File: src/rtl/uart_rx_pkg.sv
// Shared types and elaboration-time helpers for the buffered UART receiver.
// The StParity state exists only when UART_RX_PARITY_EN is defined.
package uart_rx_pkg;

  typedef enum logic [2:0] {
    StIdle,
    StStart,
    StData,
`ifdef UART_RX_PARITY_EN
    StParity,
`endif
    StStop,
    StBreak
  } rx_state_t;

  function automatic int unsigned clog2(input int unsigned n);
    int unsigned r;
    r = 0;
    while ((64'd1 << r) < 64'(n)) r++;
    return r;
  endfunction

  function automatic int unsigned calc_div(input int unsigned clk_freq,
                                           input int unsigned baud_rate,
                                           input int unsigned oversample);
    return clk_freq / (baud_rate * oversample);
  endfunction

  function automatic int unsigned calc_level_w(input int unsigned depth);
    return clog2(depth + 1);
  endfunction

endpackage

File: src/rtl/rx_fifo.sv
// Synchronous show-ahead FIFO; the head entry is visible on pop_data while not empty.
module rx_fifo
  import uart_rx_pkg::*;
#(
  parameter int unsigned DATA_BITS  = 8,
  parameter int unsigned FIFO_DEPTH = 16,
  localparam int unsigned LEVEL_W   = calc_level_w(FIFO_DEPTH),
  localparam int unsigned ADDR_W    = clog2(FIFO_DEPTH)
) (
  input  logic                 clock,
  input  logic                 reset,
  input  logic                 push,
  input  logic [DATA_BITS-1:0] push_data,
  input  logic                 pop,
  output logic [DATA_BITS-1:0] pop_data,
  output logic                 full,
  output logic                 empty,
  output logic [LEVEL_W-1:0]   level
);

  logic [DATA_BITS-1:0] mem_q [FIFO_DEPTH];
  logic [ADDR_W-1:0]    wr_q, rd_q;
  logic [LEVEL_W-1:0]   level_q, level_d;
  logic                 push_ok, pop_ok;

  assign empty    = (level_q == '0);
  assign full     = (level_q == LEVEL_W'(FIFO_DEPTH));
  assign pop_ok   = pop && !empty;
  // A full FIFO still accepts a push when the head leaves in the same cycle.
  assign push_ok  = push && (!full || pop_ok);
  assign level    = level_q;
  assign pop_data = empty ? '0 : mem_q[rd_q];

  always_comb begin
    level_d = level_q;
    if (push_ok && !pop_ok) begin
      level_d = level_q + 1'b1;
    end else if (pop_ok && !push_ok) begin
      level_d = level_q - 1'b1;
    end
  end

  always_ff @(posedge clock) begin
    if (push_ok) begin
      mem_q[wr_q] <= push_data;
    end
  end

  always_ff @(posedge clock or negedge reset) begin
    if (!reset) begin
      wr_q    <= '0;
      rd_q    <= '0;
      level_q <= '0;
    end else begin
      if (push_ok) wr_q <= wr_q + 1'b1;
      if (pop_ok)  rd_q <= rd_q + 1'b1;
      level_q <= level_d;
    end
  end

endmodule

File: src/rtl/uart_rx_buffered.sv
// Oversampling UART receiver with baud divider and output FIFO in one clock domain.
// Define UART_RX_PARITY_EN to add a parity bit checked against PARITY_ODD.
module uart_rx_buffered
  import uart_rx_pkg::*;
#(
  parameter int unsigned CLK_FREQ   = 100000000,
  parameter int unsigned BAUD_RATE  = 9600,
  parameter int unsigned OVERSAMPLE = 16,
  parameter int unsigned DATA_BITS  = 8,
  parameter int unsigned FIFO_DEPTH = 16,
  parameter int unsigned PARITY_ODD = 0,
  localparam int unsigned LEVEL_W   = calc_level_w(FIFO_DEPTH)
) (
  input  logic                 clock,
  input  logic                 reset,
  input  logic                 enable,
  input  logic                 rx,
  input  logic                 rx_ready,
  output logic [DATA_BITS-1:0] rx_data,
  output logic                 rx_valid,
  output logic [LEVEL_W-1:0]   fifo_level,
  output logic                 frame_err,
  output logic                 parity_err,
  output logic                 overflow
);

  localparam int unsigned DIV   = calc_div(CLK_FREQ, BAUD_RATE, OVERSAMPLE);
  localparam int unsigned DIV_W = clog2(DIV + 1);
  localparam int unsigned OS_W  = clog2(OVERSAMPLE);
  localparam int unsigned BIT_W = clog2(DATA_BITS);

  logic [DIV_W-1:0]     div_q;
  logic                 tick;
  logic [1:0]           sync_q, fill_q;
  logic                 high_q, rx_s, fall;
  rx_state_t            state_q, state_d;
  logic [OS_W-1:0]      os_q;
  logic [BIT_W-1:0]     bit_q;
  logic [DATA_BITS-1:0] shift_q;
  logic                 half_done, full_done, last_bit, par_bad;
  logic                 push, pop, full, empty;

  assign tick = enable && (div_q == DIV_W'(DIV - 1));

  always_ff @(posedge clock or negedge reset) begin
    if (!reset) begin
      div_q <= '0;
    end else if (!enable || tick) begin
      div_q <= '0;
    end else begin
      div_q <= div_q + 1'b1;
    end
  end

  // fill_q marks when sync_q carries real line samples, so the reset preset of 1
  // never counts as a high level and a line held low out of reset is not a start.
  always_ff @(posedge clock or negedge reset) begin
    if (!reset) begin
      sync_q <= 2'b11;
      fill_q <= 2'b00;
      high_q <= 1'b0;
    end else begin
      sync_q <= {sync_q[0], rx};
      fill_q <= {fill_q[0], 1'b1};
      high_q <= fill_q[1] & rx_s;
    end
  end

  assign rx_s      = sync_q[1];
  assign fall      = high_q & ~rx_s;
  assign half_done = tick && (os_q == OS_W'(OVERSAMPLE / 2 - 1));
  assign full_done = tick && (os_q == OS_W'(OVERSAMPLE - 1));
  assign last_bit  = (bit_q == BIT_W'(DATA_BITS - 1));

  always_ff @(posedge clock or negedge reset) begin
    if (!reset) begin
      state_q <= StIdle;
    end else begin
      state_q <= state_d;
    end
  end

  always_comb begin
    state_d = state_q;
    if (!enable) begin
      state_d = StIdle;
    end else begin
      case (state_q)
        StIdle:   if (fall) state_d = StStart;
        StStart:  if (half_done) state_d = rx_s ? StIdle : StData;
`ifdef UART_RX_PARITY_EN
        StData:   if (full_done && last_bit) state_d = StParity;
        StParity: if (full_done) state_d = StStop;
`else
        StData:   if (full_done && last_bit) state_d = StStop;
`endif
        StStop:   if (full_done) state_d = rx_s ? StIdle : StBreak;
        StBreak:  if (rx_s) state_d = StIdle;
        default:  state_d = StIdle;
      endcase
    end
  end

  always_comb begin
    push       = 1'b0;
    frame_err  = 1'b0;
    parity_err = 1'b0;
    if (state_q == StStop && full_done) begin
      frame_err  = !rx_s;
      parity_err = par_bad;
      push       = rx_s && !par_bad;
    end
  end

  // Tick counter restarts on every state change and after each full bit period.
  always_ff @(posedge clock or negedge reset) begin
    if (!reset) begin
      os_q    <= '0;
      bit_q   <= '0;
      shift_q <= '0;
    end else begin
      if (state_d != state_q || full_done) begin
        os_q <= '0;
      end else if (tick) begin
        os_q <= os_q + 1'b1;
      end
      if (state_q != StData) begin
        bit_q <= '0;
      end else if (full_done) begin
        bit_q <= bit_q + 1'b1;
      end
      if (state_q == StData && full_done) begin
        shift_q <= {rx_s, shift_q[DATA_BITS-1:1]};
      end
    end
  end

`ifdef UART_RX_PARITY_EN
  logic par_q;

  always_ff @(posedge clock or negedge reset) begin
    if (!reset) begin
      par_q <= 1'b0;
    end else if (state_q == StParity && full_done) begin
      par_q <= rx_s;
    end
  end

  assign par_bad = ((^{shift_q, par_q}) != PARITY_ODD[0]);
`else
  assign par_bad = 1'b0;
`endif

  assign pop      = rx_valid && rx_ready;
  assign rx_valid = !empty;
  assign overflow = push && full && !pop;

  rx_fifo #(
    .DATA_BITS  (DATA_BITS),
    .FIFO_DEPTH (FIFO_DEPTH)
  ) u_fifo (
    .clock     (clock),
    .reset     (reset),
    .push      (push),
    .push_data (shift_q),
    .pop       (pop),
    .pop_data  (rx_data),
    .full      (full),
    .empty     (empty),
    .level     (fifo_level)
  );

endmodule

File: config.mk
export PLATFORM = ihp-sg13g2
export DESIGN_NAME = uart_rx_buffered
export DESIGN_NICKNAME = d
export VERILOG_FILES = /design/src/rtl/uart_rx_pkg.sv /design/src/rtl/rx_fifo.sv /design/src/rtl/uart_rx_buffered.sv
export SDC_FILE = /design/constraint.sdc
export NUM_CORES = 1
export LEC_CHECK = 0
export CORE_MARGIN = 22
export CORE_UTILIZATION = 52
export CTS_CLUSTER_SIZE = 8
export DETAILED_ROUTE_END_ITERATION = 16
export DONT_BUFFER_PORTS = 1
export GPL_TIMING_DRIVEN = 0
export PLACE_DENSITY = 0.67
export SYNTH_ARGS = -nofsm -noshare
export SYNTH_HDL_FRONTEND = slang
export SYNTH_SLANG_ARGS = --single-unit
export TNS_END_PERCENT = 10
File: constraint.sdc
create_clock -name clock -period 1.8 [get_ports clock]
set_input_delay 0.18 -clock clock [delete_from_list [all_inputs] [get_ports clock]]
set_output_delay 0.18 -clock clock [all_outputs]
set_load 0.005 [all_outputs]
**Word level (Yosys, flattened, before mapping)**

Memory sizes are Yosys's and may differ from the RTL's.
Index checks and enable logic that the tools add are counted.

- Bitwise gates (word level): 3
- Reductions and logical operators: 28
- Add/subtract/negate cells: 7
- Equality and inequality tests: 11
- Mux-type cells: 21

Operators with widths:

| cell | count |
|---|---|
| $mux 3 | 9 |
| $pmux 3 s5 | 1 |
| $logic_and 1x1->1 | 13 |
| $add 4x1->4 const B | 3 |
| $add 10x1->10 const B | 1 |
| $eq 10x10->1 const B | 1 |
| $mux 10 | 1 |
| $mux 5 | 2 |
| $mux 4 | 2 |
| $mux 8 | 1 |
| $logic_not 1->1 | 7 |
| $eq 3x2->1 const B | 2 |
| $eq 3x3->1 const B | 2 |
| $reduce_bool 2->1 | 3 |
| $add 5x1->5 const B | 1 |
| $eq 5x5->1 const B | 1 |
| $logic_not 5->1 | 1 |
| $sub 5x1->5 const B | 1 |
| $eq 4x3->1 const B | 1 |
| $eq 4x4->1 const B | 1 |
| $mux 1 | 4 |
| $add 3x1->3 const B | 1 |
| $eq 3x1->1 const B | 1 |
| $logic_not 3->1 | 1 |
| 6 further kinds | 9 |

- Bits of input ports: 5
- Flip-flop bits (word level): 46
- Output and inout bits: 17
- Memories kept: 1
- Logic and storage cells: 82
- Memory bits (writable): 128

Memory list:

| name | words | bits a word | rd ports | clocked after Yosys merged registers in | wr ports | line | RTL |
|---|---|---|---|---|---|---|---|
| u_fifo.mem_q | 16 | 8 | 1 | 0 | 1 | rx_fifo.sv:21 | `logic [DATA_BITS-1:0] mem_q [FIFO_DEPTH];` |

**Logic depth before layout (Yosys ltp)**

Gate-level depths: netlist of the first run.

- Depth in word-level cells: 10
- Depth in mapped cells: 9
- Gate-level depth less buffers: 5

**Hierarchy**

A second synthesis of the first run with hierarchy kept.

- Cell total of the unflattened synthesis: 644
- Area, all modules: 15,436.8 µm²

Modules (own cells, without submodules):

| module | sequential area each (µm²) | instances | area each (µm²) | cells an instance |
|---|---|---|---|---|
| rx_fifo | 6,907.4 | 1 | 12,503.0 | 484 |
| uart_rx_buffered | 1,616.6 | 1 | 2,933.8 | 160 |

**Least setup slack after synthesis of the first run**

No wires, ideal clock.

- Path type: input to register
- Start: in enable
- End: mem u_fifo.mem_q[3][1]
- Data required time: 1.678 ns
- Buffers on the path: 4
- Arrival: 1.300 ns
- Stages on the path: 9
- Setup time: 0.122 ns
- Setup slack: 0.378 ns
- Cell sequence: buf_16 > and2_2 > buf_8 > and4_1 > buf_8 > nand4_1 > nor4_2 > buf_8 > mux2_1

- Cells in the longest elaborated chain, start to end: 7

RTL lines:

| what | line | RTL |
|---|---|---|
| start, declared | uart_rx_buffered.sv:16 | `input logic enable,` |
| $logic_and 1x1->1 | uart_rx_buffered.sv:43 | `assign tick = enable && (div_q == DIV_W'(DIV - 1));` |
| $logic_and 1x1->1 | uart_rx_buffered.sv:72 | `assign full_done = tick && (os_q == OS_W'(OVERSAMPLE - 1));` |
| $logic_and 1x1->1 | uart_rx_buffered.sv:108 | `if (state_q == StStop && full_done) begin` |
| $mux 1 | uart_rx_buffered.sv:108 |  |
| $logic_and 1x1->1 | rx_fifo.sv:30 | `assign push_ok = push && (!full \|\| pop_ok);` |
| $mux 1 | rx_fifo.sv:44 | `if (push_ok) begin` |
| $mux 1 (not written as such) | rx_fifo.sv:45 | `mem_q[wr_q] <= push_data;` |
| end, declared | rx_fifo.sv:21 |  |

No other way between the ends.

**Final worst setup path of the first run**

- Start: reg div_q[4]
- End: out overflow

- Cells in the longest elaborated chain, start to end: 7

RTL lines:

| what | line | RTL |
|---|---|---|
| start, declared | uart_rx_buffered.sv:32 | `logic [DIV_W-1:0] div_q;` |
| start signal, assigned | uart_rx_buffered.sv:51 | `div_q <= div_q + 1'b1;` |
| $eq 10x10->1 | uart_rx_buffered.sv:43 |  |
| $logic_and 1x1->1 | uart_rx_buffered.sv:43 |  |
| $logic_and 1x1->1 | uart_rx_buffered.sv:72 |  |
| $logic_and 1x1->1 | uart_rx_buffered.sv:108 |  |
| $mux 1 | uart_rx_buffered.sv:108 |  |
| $logic_and 1x1->1 (2 in a row) | uart_rx_buffered.sv:156 | `assign overflow = push && full && !pop;` |
| end, declared | uart_rx_buffered.sv:24 | `output logic overflow` |

No other way between the ends.

==> out/metrics.cfg, run 1 <==
[timing]
fin_ws_ns = 0.0811
fanout_violations = 1
final_setup_violations = 0
clock_skew_ns = 0.00650
layout_worst_path_cycle_share = 0.955
worst_max_slew_pin_slew_ns = 0.448
timing_max_transition_violations_final = 0
grt_setup_unrepaired = true
max_clock_freq_mhz = 582
relSlewSlack = 0.821
fin_crit_ns = 1.72
hold_viol_final = 0
hold_ws_ns = 0.101

[power_and_ir_drop]
switching_share = 0.145
switchingPower_mw = 1.34
power-per-cell-area_nw_per_um2 = 502
cellLeakagePower_nw = 811
internal_power_mw = 7.93
clockPowerShare = 0.423
vdd.ir_drop.worst_uv = 5980
post-layout-total-power_mw = 9.28
logic_gate_share_of_total_power = 0.012
sequentialPowerShare = 0.566

[grt]
grt_antenna_before_repair = 0
first_global_vias = 5846
grt_max_degree = 41
grt_pass1_wl_um = 42800
grt_util_overall = 0.0806
globalRouteOverflowTotal = 0

[hold_path]
path_type_of_the_worst_min_delay_path = input pin to register

[critical_path]
critical_path.cell_chain = nor3_2 -> buf_4 -> buf_2 -> nand3_1 -> buf_4 -> nor4_2 -> and2_1
type_of_the_setup_path_with_the_least_slack = register to output pin
crit_required_ns = 1.62
critical_path.slowest_cell = dfrbpq_1
critPathTopFamily = simple AND/OR/NAND/NOR gates
critical_path.max_fanout = 8
reg2reg_slack_ns = 0.12
path_buf_inv = 3
critical_path_start_type = register
worst_setup_path_end_kind = output pin
cp_slowest_stage_delay_ns = 0.22
critPathArrivalTime_ns = 1.54
crit_path_frequent_cell = buf_4

[cts]
ctsRootBufferMaster = buf_8
clockBufferDepth = 3
tritoncts = built
cts_made_buffers = 49
cts.sink_count = 174
ctsHtreeMaxLevel = 5
cts.reportedPaths.clkPinSlew_ns = 0.03
worst_skew_pair.late_latency_ns = 0.37

[finish]
area_growth_pct = 19.4
antennaDiodeCount = 0
layout_cell_share_with_drive_strength_beyond_1 = 0.122
finalNetCount = 868
final_cells = 875
postLayoutCoreUtil = 0.630

[routing]
routed-via-count = 5321
post-route-drc-count = 0
drtIter0Drc = 205
ant_nets = 0
post_drt_via_cell_ratio = 6.08
router_iterations_before_antenna_repair = 4
route.detailed.wl_per_inst_um = 32.1
route.final.wire_length_um = 28100

[synth]
post_synth_num_cell_types = 37
yosys_warnings = 1
synthesis.area_um2 = 15500
yosysTopAreaCellShare = 0.551
post-synth-top-count-cell = dfrbpq_1
seq_total_area_yosys = 0.551
yosys_register_bits = 174
mean_syn_cell_area_um2 = 24.3
cell_types_with_the_largest_area_share_after_synthesis = dfrbpq_1 (55%), mux2_1 (16%), mux4_1 (9.9%), buf_1 (1.7%), nor2_1 (1.4%)
synth_cells = 636
yosys-top-cells-count = dfrbpq_1 (174), mux2_1 (137), mux4_1 (40)
synthFlopType = dfrbpq_1
netlist.top_cell.by_area = dfrbpq_1

[placement]
post-place-cells = 794
finalWeightedCongestion = 0.475
dp.final_hpwl_um = 20700
pre_cts_ws_ns = -0.208
buffer_ports.inserted = 0

[run_status]
run_status = finished, violations left
failing_checks = max-fanout violations

[floorplanning]
chipWidth_um = 216
io-pin-count = 22
nWellTaps = 0
floorplan.initialDensity = 0.528
die-height_um = 216
rows = 45
core_area_um2 = 29300
die_area_um2 = 46900

[job]
max-cap-violations = 0

==> through the flow <==
step / setup TNS [ns] / cell area (um2)
final: 0 / 18500
after CTS: 0 / 18300
after floorplan: 0 / 16400
after detailed placement: -1.32 / 16600
after global routing: -0.0509 / 18500
after global placement: 0 / 16400
==> cell type report <==
class / count / area [um2]
Sequential cell: 174 / 8530
Buffer: 64 / 700
Clock inverter: 14 / 76.2
Clock buffer: 49 / 1500
Multi-Input combinational cell: 384 / 6180
Tie cell: 130 / 943
Inverter: 10 / 54.4
Timing Repair Buffer: 50 / 481
Fill cell: 1339 / 10800
==> power groups by stage <==
stage                     combinational [mW]  sequential (mW)  clock, mW
after global placement                0.0729             5.29          0
final                                  0.109             5.25       3.92
after floorplan                       0.0653             5.29          0
after CTS                             0.0984             5.25       3.95
after global routing                   0.124             5.24       4.13
after detailed placement              0.0778             5.29          0
==> worst min-delay path, stage by stage <==
cell	delay, ns
buf_1	0.07
nand4_1	0.05
and3_1	0.11
==> path summary, 6_finish.rpt <==
check	from	to	depth (start not counted)
min in group asynchronous	reset	shift_q[3]$_DFFE_PN0P_	1
worst max register to register	div_q[4]$_DFF_PN0_	u_fifo.mem_q[11][7]$_DFFE_PP_	8
worst min-delay path	rx_ready	u_fifo.level[4]$_DFFE_PN0P_	3
max in group asynchronous	reset	div_q[7]$_DFF_PN0_	5
worst min register to register	sync_q[0]$_DFF_PN1_	sync_q[1]$_DFF_PN1_	0
worst max-delay path	div_q[4]$_DFF_PN0_	overflow	7
==> layer usage <==
layer / vias up / routed length, um / track usage
Metal1: 2789 / - / -
Metal3: 57 / 13000 / 0.134
Metal4: 2 / 266 / 0
Metal2: 2473 / 14800 / 0.195
Metal5: - / 6 / 0
==> flip-flops by register name, summed over array words and instances, names as in the netlist, 4 cells and up <==
register / count
u_fifo.rd_q: 4
u_fifo.wr_q: 4
os_q: 4
div_q: 10
u_fifo.level: 5
u_fifo.mem_q: 128
shift_q: 8
==> cells by family (layout without fill, tap and decap cells) <==
kind of cell              after synthesis  in the layout  share of synthesized area
muxes                                 177            177                      0.259
DFF                                   174            174                      0.551
and+or+nand+nor                       165            165                      0.104
buffers and inverters                  76            187                     0.0496
xor gates and xnor gates               25             25                     0.0235
AOI/OAI and AO/OA                      17             17                     0.0114
other                                   2            130                   0.000939
==> cells in the final DEF (no fill, tap or decap), types with 6 or more instances in the layout <==
master	n
nor2b_1	14
nor3_1	6
o21ai_1	6
buf_16	17
xor2_1	12
nor2_1	30
tiehi	129
and2_1	12
nand2b_1	6
nor4_2	7
mux4_1	40
inv_1	24
mux2_1	137
dfrbpq_1	172
buf_2	17
buf_8	42
xnor2_1	13
buf_1	69
and3_1	9
buf_4	14
nand2_1	27
nand4_1	13
nand3_1	15
==> timing repair <==
item	in CTS	in global routing
setup endpoints to repair	16	37
endpoints found under the hold margin	9	0
hold buffers	4	0
resized for setup	16	6
pin swaps	3	3
setup buffers	4	5
(Power assumes the default switching activity.)
==> inputs of run 2 (changes only) <==
--- a/config.mk
+++ b/config.mk
@@ -14,5 +14,6 @@
 export PLACE_DENSITY = 0.67
 export SYNTH_ARGS = -nofsm -noshare
 export SYNTH_HDL_FRONTEND = slang
+export SYNTH_HIERARCHICAL = 1
 export SYNTH_SLANG_ARGS = --single-unit
 export TNS_END_PERCENT = 10
==> out/metrics.cfg, run 2 <==
[synth]
synth_cells = 644
yosys_warnings = 4
mean_syn_cell_area_um2 = 24.0
cell_types_with_the_largest_area_share_after_synthesis = dfrbpq_1 (55%), mux2_1 (17%), mux4_1 (7.9%), buf_4 (2.0%), xnor2_1 (1.6%)
synthFlopType = dfrbpq_1
yosysTopAreaCellShare = 0.552
yosys_register_bits = 174
seq_total_area_yosys = 0.552
yosys-top-cells-count = dfrbpq_1 (174), mux2_1 (145), mux4_1 (32), nor2_1 (32)
netlist.top_cell.by_area = dfrbpq_1
post-synth-top-count-cell = dfrbpq_1
synthesis.area_um2 = 15400
post_synth_num_cell_types = 38

[floorplanning]
floorplan.initialDensity = 0.528
nWellTaps = 0
chipWidth_um = 216
die-height_um = 216
core_area_um2 = 29200
io-pin-count = 22
rows = 45
die_area_um2 = 46800

[grt]
grt_antenna_before_repair = 0
grt_max_degree = 47
globalRouteOverflowTotal = 0
grt_pass1_wl_um = 43300
grt_util_overall = 0.0810
first_global_vias = 6076

[routing]
ant_nets = 0
post_drt_via_cell_ratio = 6.13
post-route-drc-count = 0
route.detailed.wl_per_inst_um = 31.5
routed-via-count = 5656
drtIter0Drc = 213
route.final.wire_length_um = 29000
router_iterations_before_antenna_repair = 4

[critical_path]
critical_path_start_type = register
critical_path.slowest_cell = nand4_1
r2r-start = div_q[9]$_DFF_PN0_
worst_setup_path_end_kind = register
cp_slowest_stage_delay_ns = 0.21
crit_required_ns = 2.05
reg2reg_slack_ns = -0.05
r2r_end = u_fifo/mem_q[10][7]$_DFFE_PP_
type_of_the_setup_path_with_the_least_slack = register to register
critPathArrivalTime_ns = 2.10
worst_r2r_path_depth = 12
critical_path.max_fanout = 8
critical_path.cell_chain = nor2b_2 -> nand4_1 -> nor3_2 -> nand3_1 -> buf_2 -> nor2_2 -> buf_8 -> nand3b_1 -> buf_4 -> nor2_2 -> buf_8 -> mux2_1

[finish]
largest_reg_flops = 128
antennaDiodeCount = 0
max_flop_register = u_fifo/mem_q
finalNetCount = 915
final_common_cell = dfrbpq_1
postLayoutCellArea_um2 = 19200
top_regs = u_fifo/mem_q: 128 flops, div_q: 10 flops, shift_q: 8 flops
area_growth_pct = 24.2
final_cell_mix = dfrbpq_1 (166), mux2_1 (145), tiehi (129)
layout_cell_share_with_drive_strength_beyond_1 = 0.161

[hold_path]
path_type_of_the_worst_min_delay_path = input pin to register
hold_depth = 2
hold_start = enable
min_delay_worst_endpoint = os_q[0]$_DFFE_PN0P_

[timing]
timing_max_transition_violations_final = 0
fanout_violations = 1
worst_max_slew_pin_slew_ns = 0.346
clock_skew_ns = 0.00604
fin_setup_tns_ns = -0.391
hold_viol_final = 0
max_clock_freq_mhz = 541
grt_setup_unrepaired = true
fin_ws_ns = -0.0492
relSlewSlack = 0.862
layout_worst_path_cycle_share = 1.03
final_setup_violations = 17
fin_crit_ns = 1.85

[power_and_ir_drop]
cellLeakagePower_nw = 782
vdd.ir_drop.worst_uv = 21300
power-per-cell-area_nw_per_um2 = 625

[cts]
ctsRootBufferMaster = buf_8
ctsHtreeMaxLevel = 5
cts.sink_count = 174
worst_skew_pair.late_latency_ns = 0.37
cts_made_buffers = 49
tritoncts = built
cts.reportedPaths.clkPinSlew_ns = 0.03
clockBufferDepth = 3

[run_status]
run_status = finished, violations left
failing_checks = max-fanout violations, negative setup slack

[placement]
finalWeightedCongestion = 0.494
dpl_cell_area_um2 = 16600
pre_cts_ws_ns = -0.716
buffer_ports.inserted = 0
dp.final_hpwl_um = 20000

[job]
max-cap-violations = 0

[run 2: changes by cell type in the layout (fill, tap and decap cells not counted), sizes merged, moves of 6 or more]
| cell | delta |
|---|---|
| buf | +32 |
| o21ai | +15 |
| nand2b | +8 |
| a21oi | +15 |
| and2 | -9 |
| mux4 | -8 |
| inv | +6 |
| mux2 | +9 |
| nor3 | -6 |
[run 2: cell families (layout without fill, tap and decap cells)]
logic type | count (synthesis) | count (layout) | synth area share
AOI/OAI and AO/OA | 52 | 52 | 0.0338
xor gates and xnor gates | 28 | 28 | 0.0263
buffers and inverters | 73 | 224 | 0.0538
DFF | 174 | 174 | 0.552
muxes | 178 | 178 | 0.251
other | 3 | 130 | 0.00141
and+or+nand+nor | 136 | 136 | 0.0817
[run 2: per-layer routing]
| metal | part of all wire | up-vias | routed length (um) | GRT usage |
|---|---|---|---|---|
| Metal5 | 0 | - | 0 | 0 |
| Metal4 | 0.023 | 0 | 663 | 0.000469 |
| Metal3 | 0.46 | 138 | 13500 | 0.139 |
| Metal2 | 0.51 | 2634 | 14900 | 0.190 |
| Metal1 | - | 2884 | - | - |
[run 2: per-stage QoR]
stage | total power [mW] | cells | utilization | hold slack [ns]
after CTS | 11.8 | 892 | 0.641 | 0.0255
after global routing | 12.3 | 922 | 0.656 | 0.0267
after floorplan | 7.09 | 771 | - | 0.184
after global placement | 7.46 | 771 | 0.560 | 0.185
after detailed placement | 7.60 | 798 | 0.566 | 0.186
final | 12.0 | 922 | 0.656 | 0.0460
[run 2: critical path: cells and delay by family (launching register included)]
family,cells,cell delay [ns]
simple gates,7,0.92
buf+inv,4,0.47
flops,1,0.19
mux,1,0.17
[run 2: what timing repair did]
item	CTS	global route
endpoints found under the hold margin	52	0
resized for setup	60	36
setup buffers	29	26
setup endpoints to repair	151	141
pin swaps	12	10
hold buffers	3	0
[run 2: report_power, final]
group | switching, mW | internal, mW | total, mW
registers | 0.0635 | 5.39 | 5.45
clock network | 1.27 | 2.66 | 3.93
logic | 1.05 | 1.56 | 2.61
total | 2.38 | 9.60 | 12.0
[run 2: cell type report]
| cell class | count | area, um2 |
|---|---|---|
| plain buffers | 56 | 847 |
| clock buffers | 49 | 1500 |
| clock inverters | 14 | 76.2 |
| fillers | 1287 | 10100 |
| inverters | 16 | 99.8 |
| multi-input cells | 394 | 6150 |
| flip-flops and latches | 174 | 8540 |
| tie cells | 130 | 943 |
| repair buffers | 89 | 1010 |
[run 2: worst max path at each step]
stage                                           start                             to  slack [ns]  depth (start not counted)
after CTS                  u_fifo/rd_q[3]$_DFFE_PN0P_                     rx_data[4]       0.003                          7
after floorplan                    div_q[0]$_DFF_PN0_   u_fifo/mem_q[8][0]$_DFFE_PP_        0.05                         10
after global placement             div_q[4]$_DFF_PN0_  u_fifo/mem_q[11][1]$_DFFE_PP_       -0.41                         10
after detailed placement  u_fifo/level[0]$_DFFE_PN0P_    u_fifo/level[2]$_DFFE_PN0P_       -0.72                         15
after global routing               div_q[9]$_DFF_PN0_  u_fifo/mem_q[10][7]$_DFFE_PP_       -0.13                         12
final                              div_q[9]$_DFF_PN0_  u_fifo/mem_q[10][7]$_DFFE_PP_       -0.05                         12
==> inputs of run 3 (changes only) <==
--- a/config.mk
+++ b/config.mk
@@ -5,6 +5,7 @@
 export SDC_FILE = /design/constraint.sdc
 export NUM_CORES = 1
 export LEC_CHECK = 0
+export ABC_CLOCK_PERIOD_IN_PS = 2300
 export CORE_MARGIN = 22
 export CORE_UTILIZATION = 52
 export CTS_CLUSTER_SIZE = 8
==> constraint.sdc (replaced) <==
create_clock -name clock -period 2.3 [get_ports clock]
set_input_delay 0.46 -clock clock [delete_from_list [all_inputs] [get_ports clock]]
set_output_delay 0.46 -clock clock [all_outputs]
set_load 0.005 [all_outputs]
==> out/metrics.cfg, run 3 (same netlist as run 2, synthesis figures left out) <==
[run_status]
run_status = finished, violations left
failing_checks = max-fanout violations

[placement]
finalWeightedCongestion = 0.494
dpl_cell_area_um2 = 16600
pre_cts_ws_ns = -0.273
dp.final_hpwl_um = 20000
buffer_ports.inserted = 0

[critical_path]
crit_required_ns = 1.84
critical_path.max_fanout = 8
reg2reg_slack_ns = 0.14
r2r-start = os_q[0]$_DFFE_PN0P_
type_of_the_setup_path_with_the_least_slack = register to output pin
cp_slowest_stage_delay_ns = 0.24
critical_path.slowest_cell = buf_1
critical_path.cell_chain = buf_4 -> buf_2 -> buf_1 -> buf_2 -> buf_1 -> nand2b_1 -> o21ai_1 -> a21oi_1
critPathArrivalTime_ns = 1.72
worst_r2r_path_depth = 14
worst_setup_path_end_kind = output pin
r2r_end = u_fifo/mem_q[8][2]$_DFFE_PP_
critical_path_start_type = register

[grt]
grt_max_degree = 47
first_global_vias = 5903
grt_pass1_wl_um = 42300
globalRouteOverflowTotal = 0
grt_antenna_before_repair = 0
grt_util_overall = 0.0794

[routing]
route.final.wire_length_um = 27800
post_drt_via_cell_ratio = 6.14
router_iterations_before_antenna_repair = 4
post-route-drc-count = 0
drtIter0Drc = 194
route.detailed.wl_per_inst_um = 32.0
routed-via-count = 5343
ant_nets = 0

[timing]
fin_crit_ns = 2.18
max_clock_freq_mhz = 459
clock_skew_ns = 0.00519
final_setup_violations = 0
fanout_violations = 1
layout_worst_path_cycle_share = 0.947
worst_max_slew_pin_slew_ns = 0.352
fin_setup_tns_ns = 0
hold_ws_ns = 0.146
fin_ws_ns = 0.123
relSlewSlack = 0.859
grt_setup_unrepaired = true
timing_max_transition_violations_final = 0
hold_viol_final = 0

[finish]
antennaDiodeCount = 0
postLayoutCellArea_um2 = 18300
final_common_cell = dfrbpq_1
finalNetCount = 863
largest_reg_flops = 128
top_regs = u_fifo/mem_q: 128 flops, div_q: 10 flops, shift_q: 8 flops
final.fill_count = 1360
sequential_cell_area_um2 = 8520
multiInputGateArea_um2 = 6090
layout_cell_share_with_drive_strength_beyond_1 = 0.130
final_cell_mix = dfrbpq_1 (174), mux2_1 (145), tiehi (129)
max_flop_register = u_fifo/mem_q
area_growth_pct = 18.6

[floorplanning]
core_area_um2 = 29200
die-height_um = 216
rows = 45
nWellTaps = 0
chipWidth_um = 216
die_area_um2 = 46800
floorplan.initialDensity = 0.528
io-pin-count = 22

[hold_path]
path_type_of_the_worst_min_delay_path = input pin to register
hold_depth = 1
hold_start = rx
min_delay_worst_endpoint = sync_q[0]$_DFF_PN1_

[cts]
cts_made_buffers = 49
cts.sink_count = 174
clockBufferDepth = 3
worst_skew_pair.late_latency_ns = 0.37
holdBufCountCts = 0
ctsHtreeMaxLevel = 5
cts.reportedPaths.clkPinSlew_ns = 0.03
ctsRootBufferMaster = buf_8
tritoncts = built

[power_and_ir_drop]
post-layout-total-power_mw = 9.01
power-per-cell-area_nw_per_um2 = 492
cellLeakagePower_nw = 812
vdd.ir_drop.worst_uv = 14100

[job]
max-cap-violations = 0

run 3: worst max path at each step:
stage	slack (ns)	endpoint	from	cells past startpoint
5_1_grt	-0.03	rx_data[6]	u_fifo/rd_q[3]$_DFFE_PN0P_	8
4_1_cts	0.01	rx_data[1]	u_fifo/rd_q[2]$_DFFE_PN0P_	6
6_report	0.12	rx_data[6]	u_fifo/rd_q[3]$_DFFE_PN0P_	8
3_3_place_gp	-0.06	u_fifo/mem_q[11][1]$_DFFE_PP_	enable	10
2_1_floorplan	0.37	u_fifo/mem_q[8][0]$_DFFE_PP_	enable	10
3_5_place_dp	-0.27	u_fifo/mem_q[11][3]$_DFFE_PP_	enable	11
run 3: timing repair:
action / CTS / global route
gates resized for setup: 15 / 8
pin swaps: 3 / 5
setup endpoints to repair: 144 / 72
setup buffers: 2 / 7
run 3: worst max-delay path, delay by kind of cell (launching register included):
kind | cells | cell delay, ns
buffers and inverters | 5 | 0.88
AO/OA/AOI/OAI | 2 | 0.18
flip-flops | 1 | 0.17
AND/OR/NAND/NOR | 1 | 0.13
run 3: final cells by class:
| class | count | share of cell area |
|---|---|---|
| inverter | 16 | 0.00476 |
| buffer | 57 | 0.0411 |
| clock inverter | 14 | 0.00416 |
| multi-input combinational | 394 | 0.333 |
| tie | 130 | 0.0516 |
| clock buffer | 49 | 0.0822 |
| sequential | 174 | 0.466 |
| timing repair buffer | 36 | 0.0177 |
run 3: metrics by stage:
stage               std cells  utilization
global placement          771        0.560
CTS                       863        0.623
global route              870        0.626
finish                    870        0.626
detailed placement        798        0.566
floorplan                 771            -
run 3: report_power, final:
part	switching, mW	internal [mW]	total (mW)
combinational	0.717	0.964	1.68
clock	0.991	2.08	3.07
sequential	0.0484	4.21	4.26
total	1.76	7.26	9.01
run 3: per-layer routing:
layer | vias up | track usage | wire, um
Metal2 | 2485 | 0.184 | 14400
Metal4 | 0 | 0.00122 | 430
Metal3 | 78 | 0.137 | 13000
Metal1 | 2780 | - | -
Metal5 | - | 0 | 0
